**config.mk**
```make
export PLATFORM = ihp-sg13g2
export DESIGN_NAME = alarm_snooze_ctrl
export DESIGN_NICKNAME = d
export VERILOG_FILES = /design/src/rtl/alarm_snooze_ctrl.sv
export SDC_FILE = /design/constraint.sdc
export NUM_CORES = 1
export LEC_CHECK = 0
export ABC_AREA = 1
export BUFFER_PORTS_ARGS = -buffer_cell sg13g2_buf_2
export CAP_MARGIN = 20
export CORE_ASPECT_RATIO = 0.6
export CORE_MARGIN = 24
export CORE_UTILIZATION = 40
export DETAILED_ROUTE_END_ITERATION = 6
export PLACE_DENSITY = 0.64
export REMOVE_ABC_BUFFERS = 1
export SETUP_SLACK_MARGIN = 0.3
export SYNTH_ARGS = -nofsm -noshare
export SYNTH_HDL_FRONTEND = slang
export SYNTH_SLANG_ARGS = --single-unit
```
**constraint.sdc**
```tcl
create_clock -name clk -period 1.4 [get_ports clk]
set_input_delay 0.21 -clock clk [delete_from_list [all_inputs] [get_ports clk]]
set_output_delay 0.21 -clock clk [all_outputs]
set_load 0.005 [all_outputs]
```
**src/rtl/alarm_snooze_ctrl.sv**
```systemverilog
// Alarm clock sequencer: arms, rings on hh:mm:00 match, snoozes and times out.
// Optional ALARM_BEEP_PATTERN_EN makes the buzzer toggle every second while ringing.
module alarm_snooze_ctrl #(
    parameter int SNOOZE_MIN   = 5,
    parameter int RING_TIMEOUT = 60,
    parameter int MAX_SNOOZE   = 3
) (
    input  logic        clk,
    input  logic        rst_n,
    input  logic [4:0]  hr_24,
    input  logic [5:0]  min,
    input  logic [5:0]  sec,
    input  logic [4:0]  alarm_hr,
    input  logic [5:0]  alarm_min,
    input  logic        alarm_en,
    input  logic        snooze_btn,
    input  logic        stop_btn,
    output logic        buzzer,
    output logic [1:0]  state,
    output logic [2:0]  snooze_cnt,
    output logic [11:0] snooze_left
);

    localparam logic [11:0] SNOOZE_LOAD  = 12'(SNOOZE_MIN * 60);
    localparam logic [11:0] RING_LAST    = 12'(RING_TIMEOUT - 1);
    localparam logic [2:0]  SNOOZE_LIMIT = 3'(MAX_SNOOZE);

    typedef enum logic [1:0] {
        S_IDLE    = 2'b00,
        S_ARMED   = 2'b01,
        S_RINGING = 2'b10,
        S_SNOOZE  = 2'b11
    } state_t;

    state_t      state_q, state_d;
    logic        buzzer_q, buzzer_d;
    logic [2:0]  cnt_q, cnt_d;
    logic [11:0] left_q, left_d;
    logic [11:0] ring_q, ring_d;
    logic        match;
    logic        can_snooze;
    logic        enter_ring;
    logic        stay_ring;
`ifdef ALARM_BEEP_PATTERN_EN
    logic        phase_q, phase_d;
`endif

    assign match      = (hr_24 == alarm_hr) && (min == alarm_min) && (sec == 6'd0);
    assign can_snooze = (cnt_q < SNOOZE_LIMIT);

    always_comb begin
        state_d    = state_q;
        cnt_d      = cnt_q;
        left_d     = left_q;
        ring_d     = ring_q;
        enter_ring = 1'b0;
        stay_ring  = 1'b0;
        if (!alarm_en) begin
            state_d = S_IDLE;
            cnt_d   = 3'd0;
            left_d  = 12'd0;
            ring_d  = 12'd0;
        end else begin
            unique case (state_q)
                S_IDLE: state_d = S_ARMED;
                S_ARMED: begin
                    if (match) begin
                        state_d    = S_RINGING;
                        cnt_d      = 3'd0;
                        ring_d     = 12'd0;
                        enter_ring = 1'b1;
                    end
                end
                S_RINGING: begin
                    ring_d = ring_q + 12'd1;
                    // A timeout behaves like whichever button the snooze budget allows.
                    if (stop_btn || (ring_q == RING_LAST && !can_snooze)) begin
                        state_d = S_ARMED;
                        cnt_d   = 3'd0;
                    end else if ((snooze_btn || ring_q == RING_LAST) && can_snooze) begin
                        state_d = S_SNOOZE;
                        left_d  = SNOOZE_LOAD;
                        cnt_d   = cnt_q + 3'd1;
                    end else begin
                        stay_ring = 1'b1;
                    end
                end
                S_SNOOZE: begin
                    if (stop_btn) begin
                        state_d = S_ARMED;
                        left_d  = 12'd0;
                        cnt_d   = 3'd0;
                    end else if (left_q == 12'd1) begin
                        state_d    = S_RINGING;
                        left_d     = 12'd0;
                        ring_d     = 12'd0;
                        enter_ring = 1'b1;
                    end else begin
                        left_d = left_q - 12'd1;
                    end
                end
                default: state_d = S_IDLE;
            endcase
        end
    end

`ifdef ALARM_BEEP_PATTERN_EN
    always_comb begin
        phase_d = 1'b0;
        if (enter_ring)
            phase_d = 1'b1;
        else if (stay_ring)
            phase_d = ~phase_q;
        buzzer_d = phase_d;
    end
`else
    assign buzzer_d = enter_ring | stay_ring;
`endif

    always_ff @(posedge clk or negedge rst_n) begin
        if (!rst_n) begin
            state_q  <= S_IDLE;
            buzzer_q <= 1'b0;
            cnt_q    <= 3'd0;
            left_q   <= 12'd0;
            ring_q   <= 12'd0;
        end else begin
            state_q  <= state_d;
            buzzer_q <= buzzer_d;
            cnt_q    <= cnt_d;
            left_q   <= left_d;
            ring_q   <= ring_d;
        end
    end

`ifdef ALARM_BEEP_PATTERN_EN
    always_ff @(posedge clk or negedge rst_n) begin
        if (!rst_n)
            phase_q <= 1'b0;
        else
            phase_q <= phase_d;
    end
`endif

    assign buzzer      = buzzer_q;
    assign state       = state_q;
    assign snooze_cnt  = cnt_q;
    assign snooze_left = left_q;

endmodule

```
; ---- Word-level counts from Yosys, hierarchy flattened
; Cells that the tools add are included.
[classes]
addsub = 3
n_mul = 0
n_div = 0
order_cmp = 1
eq_ne = 17
shift = 0
n_mux = 33
bitwise_logic = 1
reduce_logical = 13
[op_table]
columns = cell, n
row1 = two-way mux 12 bit, 9
row2 = case mux 12 bit (3 select lines), 1
row3 = case mux 12 bit (2 select lines), 1
row4 = inequality test 3 bit (second input constant), 6
row5 = two-way mux 3 bit, 5
row6 = adder 12 x 1 -> 12 bit (second input constant), 1
row7 = == test 12 x 1 -> 1 bit (second input constant), 1
row8 = == test 12 x 6 -> 1 bit (second input constant), 1
row9 = two-way mux 2 bit, 6
row10 = subtractor 12 x 1 -> 12 bit (second input constant), 1
row11 = case mux 3 bit (3 select lines), 1
row12 = two-way mux 1 bit, 8
row13 = inequality test 4 bit (second input constant), 2
row14 = case mux 2 bit (4 select lines), 1
row15 = AND reduction 4 bit, 2
row16 = == test 6 bit, 1
row17 = logical NOT 6 bit, 1
row18 = AND reduction 3 bit, 2
row19 = == test 5 bit, 1
row20 = == test 2 bit (second input constant), 2
row21 = logical AND 1 bit, 4
row22 = inequality test 4 x 1 -> 1 bit (second input constant), 1
row23 = adder 3 x 1 -> 3 bit (second input constant), 1
row24 = < comparator 3 x 2 -> 1 bit (second input constant), 1
row25 = other kinds (7), 8
[word_totals]
regBits = 30
latch_bits = 0
mem_bits_rw = 0
rom_bits = 0
inputBits = 33
output_inout_bits = 18
memories = 0

; ---- Logic depth before layout (Yosys ltp)
; Gate-level depths: netlist (run 1).
[logic_depth]
depth_word = 8
ltp_mapped = 12

; ---- Least setup slack after synthesis (run 1)
; OpenSTA, ideal clock, no wires.
[synth_timing]
path_type = reg-to-reg
startpoint = register state_q[1], in the netlist state[1]
endpoint = register left_q[1], in the netlist snooze_left[1]
setup_time_ps = 117
arrival_time_ps = 925
slack_ps = 358
path_stages_with_launch = 11
n_path_buf = 2
cell_sequence = dfrbpq_1 inv_2 nor2_2 nand2_1 inv_1 buf_8 nand2_1 o21ai_1 buf_8 nand2_1 nand2_1
[synth_between]
elab_chain_cells = 3
word_cells_on_any_way = 8
classes_between = eq/ne: 5 / mux: 2 / reduce/logical: 1
[synth_lines]
columns = item, line_no
row1 = "start, declared", 35  ; state_t state_q, state_d;
row2 = "start signal, assigned", 128  ; state_q <= state_d;
row3 = == test 2 bit, 64  ; unique case (state_q)
row4 = "inequality test 3 x 1 -> 1 bit (no line), or another cell as far along", --
row5 = AND reduction 3 bit (no line) / two-way mux 12 bit (equally long branches), --
row6 = "end signal, assigned", 131  ; left_q <= left_d;
row7 = "end, declared", 38  ; logic [11:0] left_q, left_d;
; Parallel ways exist; a longest one is shown, timed or not.
; A chain may end at the register's enable or synchronous reset.

; ---- Final worst setup path (run 1)
[layout_timing]
startpoint = register left_q[10], in the netlist snooze_left[10]
endpoint = register state_q[1], in the netlist state[1]
[layout_between]
elab_chain_cells = 3
[layout_lines]
columns = item, line_no
row1 = == test 12 x 1 -> 1 bit, 93  ; end else if (left_q == 12'd1) begin
row2 = inequality test 4 bit (no line), --
row3 = AND reduction 3 bit (no line), --
; Every way passes these cells.

==> impl_metrics.csv, run 1 <==
group,metric,value,unit
clocking,cts_buffer_depth,2,
detailed_routing,drt_first_iter_violations,90,
timing,slew_headroom,0.899,
global_routing,overflow,0,
worst_setup_path,path_class,"flop to flop",
worst_setup_path,rr_worst_depth,7,
power,vdd_ir_drop_max,7440,uV
logic_synthesis,yosysWarnings,1,
detailed_routing,vias,1983,
detailed_routing,vias_per_cell,5.33,
detailed_routing,wl,8040,microns
die,core_area,0.00833,sq mm
clocking,htree_levels,3,
worst_setup_path,worstSetupStartpoint,"snooze_left[10]$_DFFE_PN0P_",
global_routing,grt_pass1_wl,11900,microns
logic_synthesis,synth.distinct_cells,25,
die,io_pins,51,
run_status,status,"complete, no violations",
finish,n_antenna_cell,0,
global_routing,antenna_found_initial,0,
detailed_routing,first_pass_iters,4,
timing,clock_skew,0.00665,ns
worst_setup_path,crit_path_max_fanout,5,
timing,slew_violations,0,
die,tapCellCount,0,
finish,drive_gt1_frac,0.379,
detailed_routing,drc,0,
detailed_routing,drt-wirelength-per-cell,21.6,microns
power,powerDensity,578,mW/mm^2
logic_synthesis,synth_top_area_frac,0.408,
worst_setup_path,crit_end,"state[1]$_DFFE_PN0P_",
die,die_w,171,microns
clocking,clkSinkCount,30,
power,p_leak,251,nW
clocking,cts_buffers,9,
placed_design,dp.cells,338,
placed_design,place.port_buffers,50,
die,fp-row-count,18,
finish,syn2layout_area_growth,28.8,%
timing,hold_viol,0,
worst_setup_path,required,1.51,ns
global_routing,grt_start_max_net_pins,9,
worst_setup_path,r2r-start,"snooze_left[10]$_DFFE_PN0P_",
job,cap_violations,0,
placed_design,hpwl,6150,microns
die,start_util,0.433,
finish,final_cell_count_no_fill,372,
detailed_routing,wl_metal4,51,microns
timing,fmax,0.873,GHz
detailed_routing,final_antenna_net_count,0,
clocking,tritoncts,"done",
clocking,clkTransAtPathRegs,0.04,ns
logic_synthesis,avgSynthCellArea,13.0,sq um
worst_setup_path,reg2reg_slack,0.25,ns
global_routing,grtUsageTotal,0.0522,
placed_design,place_congestion,0.540,
logic_synthesis,synthCells,278,
die,dieArea,0.0207,sq mm
timing,min_period,1.15,ns
detailed_routing,wl_metal3,3730,microns
clocking,cts_root_buf,"buf_4",
logic_synthesis,synth.largest_area_cell,"dfrbpq_1",
worst_setup_path,r2r-end,"state[1]$_DFFE_PN0P_",
hold_path,hold_path.class,"primary input to async pin",
worst_setup_path,arrival,1.25,ns
timing,drv_fanout,0,
timing,fin_crit_sh,0.818,
worst_setup_path,endpoint_kind,"flop",
worst_setup_path,worst_setup_path_start_kind,"flop",
logic_synthesis,yosys-top-cells-area,"dfrbpq_1, nand2_1, nor2_1",
logic_synthesis,ys_seq_elements,30,
logic_synthesis,seq_area_frac_synth,0.408,
global_routing,grt_pass1_vias,2004,
detailed_routing,metal2_length,4260,microns
logic_synthesis,netlist_area,0.00360,sq mm
finish,nNetsFinal,405,
timing,fin_setup_tns,0,ns
clocking,ctsHoldBuffers,0,
timing,worst_pin_slew,0.253,ns
timing,grt_setup_unrepaired,"true",
die,chipHeight,122,microns
clocking,clk-insertion-delay-late,0.23,ns
timing,final-setup-viol-count,0,
worst max-delay path: stages (launching register included):
cell,delay [ns]
dfrbpq_1,0.24
nor2_1,0.14
nand4_1,0.16
nor3_2,0.14
nor2_1,0.08
nor3_1,0.15
nand2_1,0.09
nand2_1,0.04
where the power goes:
part / internal [mW] / total (mW) / switching (mW)
Clock: 0.238 / 0.442 / 0.203
Sequential: 1.31 / 1.37 / 0.0674
Combinational: 0.390 / 0.866 / 0.476
Total: 1.94 / 2.68 / 0.747
cells in the final DEF (no fill, tap or decap), types with 10 or more instances in the layout:
| cell | instances |
|---|---|
| a21oi_1 | 10 |
| buf_1 | 28 |
| buf_2 | 52 |
| buf_4 | 11 |
| dfrbpq_1 | 16 |
| dfrbpq_2 | 14 |
| inv_1 | 30 |
| nand2_1 | 54 |
| nand2_2 | 21 |
| nand3_1 | 15 |
| nor2_1 | 24 |
| nor2_2 | 13 |
| o21ai_1 | 22 |
synth_stat cells:
cell and n:
nand2_1 66, inv_1 32, dfrbpq_1 30, nor2_1 30
o21ai_1 22, a21oi_1 17, nand3_1 15, nand2_2 9
nand2b_1 8, nor3_1 8, xnor2_1 8, nor2_2 7
inv_2 6, xor2_1 6, nor3_2 3, buf_8 2
a21o_1 1, a21oi_2 1, a22oi_1 1, and2_1 1
buf_4 1, nand2b_2 1, nand4_1 1, nor2b_2 1
nor4_1 1
flip-flops by register name, summed over array words and instances (netlist names):
name,flops
ring_q,12
snooze_left,12
snooze_cnt,3
state,2
buzzer,1
layout make-up:
| class | count | area (sq um) |
|---|---|---|
| multi-input cells | 207 | 1980 |
| clock buffers | 9 | 131 |
| flip-flops and latches | 30 | 1500 |
| fillers | 503 | 3690 |
| repair buffers | 86 | 798 |
| inverters | 38 | 229 |
| clock inverters | 2 | 10.9 |
through the flow:
stage	power [mW]	hold WS, ns	utilization	worst slack [ns]	cell area (sq um)
floorplan	1.76	0.277	-	0.270	3540
global placement	2.03	0.291	0.492	0.0594	4100
detailed placement	2.03	0.289	0.492	0.0448	4100
CTS	2.52	0.201	0.523	0.266	4350
global route	2.83	0.189	0.557	0.158	4640
finish	2.68	0.207	0.557	0.255	4640
metal layers:
layer | share of wire | global-route usage | up-vias
Metal5 | 0.00087 | 0 | -
Metal4 | 0.0063 | 0 | 2
Metal3 | 0.46 | 0.0951 | 21
Metal2 | 0.53 | 0.116 | 870
Metal1 | - | - | 1090
worst min-delay path by stage:
stage | depth (start not counted) | start | slack (ns) | endpoint
2_1_floorplan | 2 | ring_q[9]$_DFFE_PN0P_ | 0.28 | ring_q[9]$_DFFE_PN0P_
3_3_place_gp | 2 | snooze_left[6]$_DFFE_PN0P_ | 0.29 | snooze_left[6]$_DFFE_PN0P_
3_5_place_dp | 1 | snooze_cnt[2]$_DFFE_PN0P_ | 0.29 | snooze_cnt[2]$_DFFE_PN0P_
4_1_cts | 1 | rst_n | 0.20 | snooze_left[10]$_DFFE_PN0P_
5_1_grt | 1 | rst_n | 0.19 | snooze_left[10]$_DFFE_PN0P_
6_report | 1 | rst_n | 0.21 | snooze_left[10]$_DFFE_PN0P_
kinds of logic (layout without fill, tap and decap cells):
logic type	after synthesis	count (layout)	share of synthesized area
AOI/OAI and AO/OA	42	42	0.109
xor gates and xnor gates	14	14	0.0564
buffers and inverters	41	135	0.0775
DFF	30	30	0.408
and+or+nand+nor	151	151	0.349
timing repair:
item,in CTS,in global routing
endpoints found under the setup margin,29,30
setup buffers,9,14
resized for setup,16,40
pin swaps,7,14
gates cloned,0,0
Power figures use the tool's default switching activity.
==> inputs of run 2 (changes only) <==
==> constraint.sdc (replaced) <==
create_clock -name clk -period 1.2 [get_ports clk]
set_input_delay 0.18 -clock clk [delete_from_list [all_inputs] [get_ports clk]]
set_output_delay 0.18 -clock clk [all_outputs]
set_load 0.005 [all_outputs]
==> impl_metrics.csv, run 2 (synthesis results as in run 1) <==
group,metric,value,unit
timing,fin_setup_tns,0,ns
timing,final-setup-viol-count,0,
worst_setup_path,slowest_stage,"dfrbpq_2",
detailed_routing,wl_metal3,3920,microns
clocking,tritoncts,"done",
timing,drv_fanout,0,
clocking,htree_levels,3,
job,cap_violations,0,
clocking,clkSinkCount,30,
timing,clock_skew,0.00829,ns
global_routing,grt_start_max_net_pins,9,
power,total_power,3.18,mW
detailed_routing,drc,0,
finish,layout_commonest_cell,"buf_2",
timing,slew_violations,0,
worst_setup_path,path_cells,"inv_2 -> nor2_2 -> buf_1 -> nand4_1 -> nor3_2 -> nor2_1 -> nor3_2 -> nand2_1 -> nand2_1",
finish,syn2layout_area_growth,35.8,%
finish,final_cell_count_no_fill,405,
placed_design,dp.cells,353,
timing,hold_viol,0,
finish,fin_util,0.587,
timing,grt_setup_unrepaired,"true",
global_routing,grt_pass1_wl,12800,microns
detailed_routing,first_pass_iters,4,
detailed_routing,vias_per_cell,5.10,
die,fp-row-count,18,
finish,drive_gt1_frac,0.383,
worst_setup_path,max_stage_delay,0.20,ns
power,vdd_ir_drop_max,9700,uV
worst_setup_path,required,1.30,ns
detailed_routing,vias,2067,
run_status,status,"complete, no violations",
detailed_routing,wl_metal4,128,microns
placed_design,place_congestion,0.540,
timing,fmax,0.887,GHz
worst_setup_path,arrival,1.23,ns
clocking,cts_buffers,9,
finish,n_antenna_cell,0,
timing,min_period,1.13,ns
clocking,cts_root_buf,"buf_4",
die,dieArea,0.0207,sq mm
timing,slew_headroom,0.903,
global_routing,grt_pass1_vias,2148,
finish,nNetsFinal,438,
worst_setup_path,endpoint_kind,"flop",
hold_path,hold_path.class,"primary input to async pin",
global_routing,antenna_found_initial,0,
global_routing,overflow,0,
timing,fin_crit_sh,0.940,
finish,final_cell_mix,"buf_2, buf_1, nand2_1",
placed_design,place.port_buffers,50,
clocking,clkTransAtPathRegs,0.04,ns
clocking,clk-insertion-delay-late,0.22,ns
power,p_leak,242,nW
die,io_pins,51,
clocking,cts_buffer_depth,2,
die,die_w,171,microns
detailed_routing,drt_first_iter_violations,99,
detailed_routing,final_antenna_net_count,0,
detailed_routing,metal2_length,4340,microns
worst_setup_path,worst_setup_path_start_kind,"flop",
power,powerDensity,650,mW/mm^2
timing,worst_pin_slew,0.242,ns
die,chipHeight,122,microns
worst_setup_path,path_class,"flop to flop",
detailed_routing,drt-wirelength-per-cell,20.7,microns
clocking,ctsHoldBuffers,0,
die,tapCellCount,0,
detailed_routing,wl,8390,microns
die,start_util,0.433,
worst_setup_path,crit_path_max_fanout,2,
placed_design,hpwl,6400,microns
timing,holdWs,0.217,ns
global_routing,grtUsageTotal,0.0561,
die,core_area,0.00833,sq mm
run 2: changes by cell type in the layout (fill, tap and decap cells not counted), sizes merged:
cell,before,now
buf,95,128
run 2: critical path: cells and delay by family (launching register included):
| kind | cells | cell delay (ns) |
|---|---|---|
| flip-flops | 1 | 0.20 |
| buffers and inverters | 2 | 0.12 |
| AND/OR/NAND/NOR | 7 | 0.68 |
run 2: area by class of cell:
| cell class | count | area [sq um] |
|---|---|---|
| fillers | 466 | 3440 |
| clock buffers | 9 | 131 |
| repair buffers | 119 | 1030 |
| multi-input cells | 207 | 2000 |
| flip-flops and latches | 30 | 1500 |
| inverters | 38 | 230 |
| clock inverters | 2 | 10.9 |
run 2: through the flow:
step / worst slack, ns / instance area [sq um]
CTS: 0.105 / 4660
floorplan: 0.0695 / 3540
global placement: 0.0580 / 4210
global route: -0.0229 / 4890
finish: 0.0724 / 4890
detailed placement: 0.0321 / 4210
run 2: metal layers:
layer	part of all wire	global-route usage	up-vias
Metal5	0	0	-
Metal4	0.015	0	0
Metal3	0.47	0.101	23
Metal2	0.52	0.126	890
Metal1	-	-	1154
run 2: power breakdown:
part	internal, mW	switching, mW	total (mW)
Clock	0.279	0.251	0.530
Sequential	1.53	0.0734	1.60
Combinational	0.478	0.573	1.05
Total	2.28	0.897	3.18
run 2: final timing paths:
| check | from | to | slack, ns | cells past startpoint |
|---|---|---|---|---|
| max in group asynchronous | rst_n | snooze_cnt[2]$_DFFE_PN0P_ | 0.68 | 2 |
| hold reg to reg | snooze_cnt[2]$_DFFE_PN0P_ | snooze_cnt[2]$_DFFE_PN0P_ | 0.29 | 1 |
| setup reg to reg | snooze_left[0]$_DFFE_PN0P_ | state[0]$_DFFE_PN0P_ | 0.07 | 9 |
| min in group clk | alarm_en | ring_q[2]$_DFFE_PN0P_ | 0.24 | 5 |
| hold / removal | rst_n | ring_q[8]$_DFFE_PN0P_ | 0.22 | 1 |
| setup / recovery | snooze_left[0]$_DFFE_PN0P_ | state[0]$_DFFE_PN0P_ | 0.07 | 9 |
run 2: timing repair:
| item | 4_1_cts | 5_1_grt |
|---|---|---|
| setup endpoints to repair | 30 | 31 |
| pin swaps | 14 | 16 |
| resized for setup | 40 | 27 |
| setup buffers | 25 | 16 |
==> inputs of run 3 (changes only) <==
--- a/config.mk
+++ b/config.mk
@@ -10,9 +10,10 @@
 export CAP_MARGIN = 20
 export CORE_ASPECT_RATIO = 0.6
 export CORE_MARGIN = 24
-export CORE_UTILIZATION = 40
+export CORE_UTILIZATION = 34
 export DETAILED_ROUTE_END_ITERATION = 6
-export PLACE_DENSITY = 0.64
+export PLACE_DENSITY = 0.56
+export RECOVER_POWER = 100
 export REMOVE_ABC_BUFFERS = 1
 export SETUP_SLACK_MARGIN = 0.3
 export SYNTH_ARGS = -nofsm -noshare
==> impl_metrics.csv, run 3 (synthesis results as in run 1) <==
group,metric,value,unit
clocking,htree_levels,3,
worst_setup_path,endpoint_kind,"flop",
global_routing,grtUsageTotal,0.0540,
clocking,clkSinkCount,30,
power,switching_share,0.289,
worst_setup_path,crit_top_cell,"buf_1",
timing,grt_setup_unrepaired,"true",
finish,final_cell_mix,"buf_1, buf_2, nand2_1",
clocking,ctsHoldBuffers,0,
power,p_leak,331,nW
placed_design,place_congestion,0.545,
power,total_power,3.33,mW
worst_setup_path,reg2reg_slack,0.06,ns
die,fp-row-count,20,
timing,timing.final.ws_setup,0.0591,ns
worst_setup_path,crit_end,"snooze_left[0]$_DFFE_PN0P_",
placed_design,place_ws,0.0315,ns
detailed_routing,vias,2142,
worst_setup_path,crit_cells,13,
run_status,status,"complete, no violations",
placed_design,hpwl,6540,microns
power,combPwrFrac,0.354,
finish,final_area,0.00510,sq mm
placed_design,place_area,0.00422,sq mm
clocking,cts_root_buf,"buf_4",
finish,fin_util,0.509,
die,tapCellCount,0,
detailed_routing,first_pass_iters,3,
clocking,clkTransAtPathRegs,0.04,ns
timing,slew_headroom,0.899,
worst_setup_path,path_cells,"inv_2 -> buf_1 -> buf_2 -> buf_2 -> buf_2 -> buf_1 -> buf_1 -> buf_1 -> buf_1 -> buf_1 -> buf_1 -> nand2_2 -> nand2_2",
die,dieArea,0.0231,sq mm
timing,final-setup-viol-count,0,
worst_setup_path,path_class,"flop to flop",
worst_setup_path,rr_worst_depth,13,
power,vdd_ir_drop_max,12800,uV
global_routing,antenna_found_initial,0,
worst_setup_path,r2r-start,"snooze_left[0]$_DFFE_PN0P_",
die,start_util,0.360,
timing,fin_crit_sh,0.951,
global_routing,grt_start_max_net_pins,9,
worst_setup_path,worstSetupStartpoint,"snooze_left[0]$_DFFE_PN0P_",
global_routing,grt_pass1_wl,13900,microns
worst_setup_path,r2r-end,"snooze_left[0]$_DFFE_PN0P_",
detailed_routing,wl,8920,microns
die,core_area,0.0100,sq mm
finish,n_antenna_cell,0,
power,power.internal,2.37,mW
hold_path,hold_path.class,"primary input to async pin",
timing,drv_fanout,0,
detailed_routing,drc,0,
timing,fmax,0.877,GHz
timing,min_period,1.14,ns
timing,worst_pin_slew,0.252,ns
worst_setup_path,slowest_stage,"dfrbpq_2",
clocking,cts_buffer_depth,2,
worst_setup_path,crit_path_max_fanout,4,
clocking,tritoncts,"done",
finish,syn2layout_area_growth,41.6,%
job,cap_violations,0,
global_routing,overflow,0,
finish,drive_gt1_frac,0.404,
worst_setup_path,arrival,1.25,ns
timing,slew_violations,0,
worst_setup_path,path_buf_inv,11,
worst_setup_path,worst_setup_path_start_kind,"flop",
die,io_pins,51,
detailed_routing,final_antenna_net_count,0,
power,power_frac_seq,0.484,
finish,layout_commonest_cell,"buf_1",
timing,holdWs,0.277,ns
placed_design,place.port_buffers,50,
die,die_w,181,microns
clocking,clk-insertion-delay-late,0.23,ns
finish,nNetsFinal,456,
detailed_routing,vias_per_cell,5.06,
power,clockPowerShare,0.162,
timing,clock_skew,0.00770,ns
global_routing,grt_pass1_vias,2229,
detailed_routing,drt-wirelength-per-cell,21.1,microns
power,power_switching,0.963,mW
worst_setup_path,critical-path-top-delay-family,"buffers and inverters",
die,chipHeight,128,microns
timing,hold_viol,0,
clocking,cts_buffers,9,
worst_setup_path,required,1.31,ns
worst_setup_path,max_stage_delay,0.21,ns
detailed_routing,drt_first_iter_violations,106,
power,powerDensity,653,mW/mm^2
==> run 3: changes by cell type in the layout (fill, tap and decap cells not counted), sizes merged <==
| cell | previous run | this run |
|---|---|---|
| buf | 128 | 146 |
==> run 3: final cells by class <==
type | count | area, sq um
fill | 624 | 4910
multi-input combinational | 207 | 2040
sequential | 30 | 1500
timing repair buffer | 137 | 1180
inverter | 38 | 238
clock buffer | 9 | 131
clock inverter | 2 | 10.9
==> run 3: worst min-delay path by stage <==
stage                         startpoint                    endpoint
6_report                           rst_n       ring_q[4]$_DFFE_PN0P_
5_1_grt                         stop_btn  snooze_left[2]$_DFFE_PN0P_
4_1_cts                            rst_n       ring_q[4]$_DFFE_PN0P_
3_5_place_dp   snooze_cnt[2]$_DFFE_PN0P_   snooze_cnt[2]$_DFFE_PN0P_
3_3_place_gp   snooze_cnt[2]$_DFFE_PN0P_   snooze_cnt[2]$_DFFE_PN0P_
2_1_floorplan                      rst_n            buzzer$_DFF_PN0_
==> run 3: through the flow <==
step / std cells / setup TNS [ns]
floorplan: 275 / 0
global placement: 354 / 0
detailed placement: 354 / 0
CTS: 405 / 0
global route: 423 / -0.00713
finish: 423 / 0
==> run 3: metal layers <==
layer	GRT usage	vias up	wire, microns
Metal5	0	-	0
Metal3	0.0921	27	4230
Metal4	0.00100	0	152
Metal1	-	1193	-
Metal2	0.127	922	4540
==> run 3: power groups by stage <==
| stage | Sequential, mW | Combinational [mW] | Clock (mW) |
|---|---|---|---|
| 3_5_place_dp | 1.61 | 0.811 | 0 |
| 2_1_floorplan | 1.61 | 0.443 | 0 |
| 5_1_grt | 1.63 | 1.30 | 0.598 |
| 6_report | 1.61 | 1.18 | 0.541 |
| 3_3_place_gp | 1.61 | 0.806 | 0 |
| 4_1_cts | 1.60 | 0.972 | 0.555 |
==> run 3: timing repair <==
item	CTS	global route
setup buffers	40	18
cloned	0	0
pin swaps	16	25
endpoints found under the setup margin	30	33
resized for setup	46	50
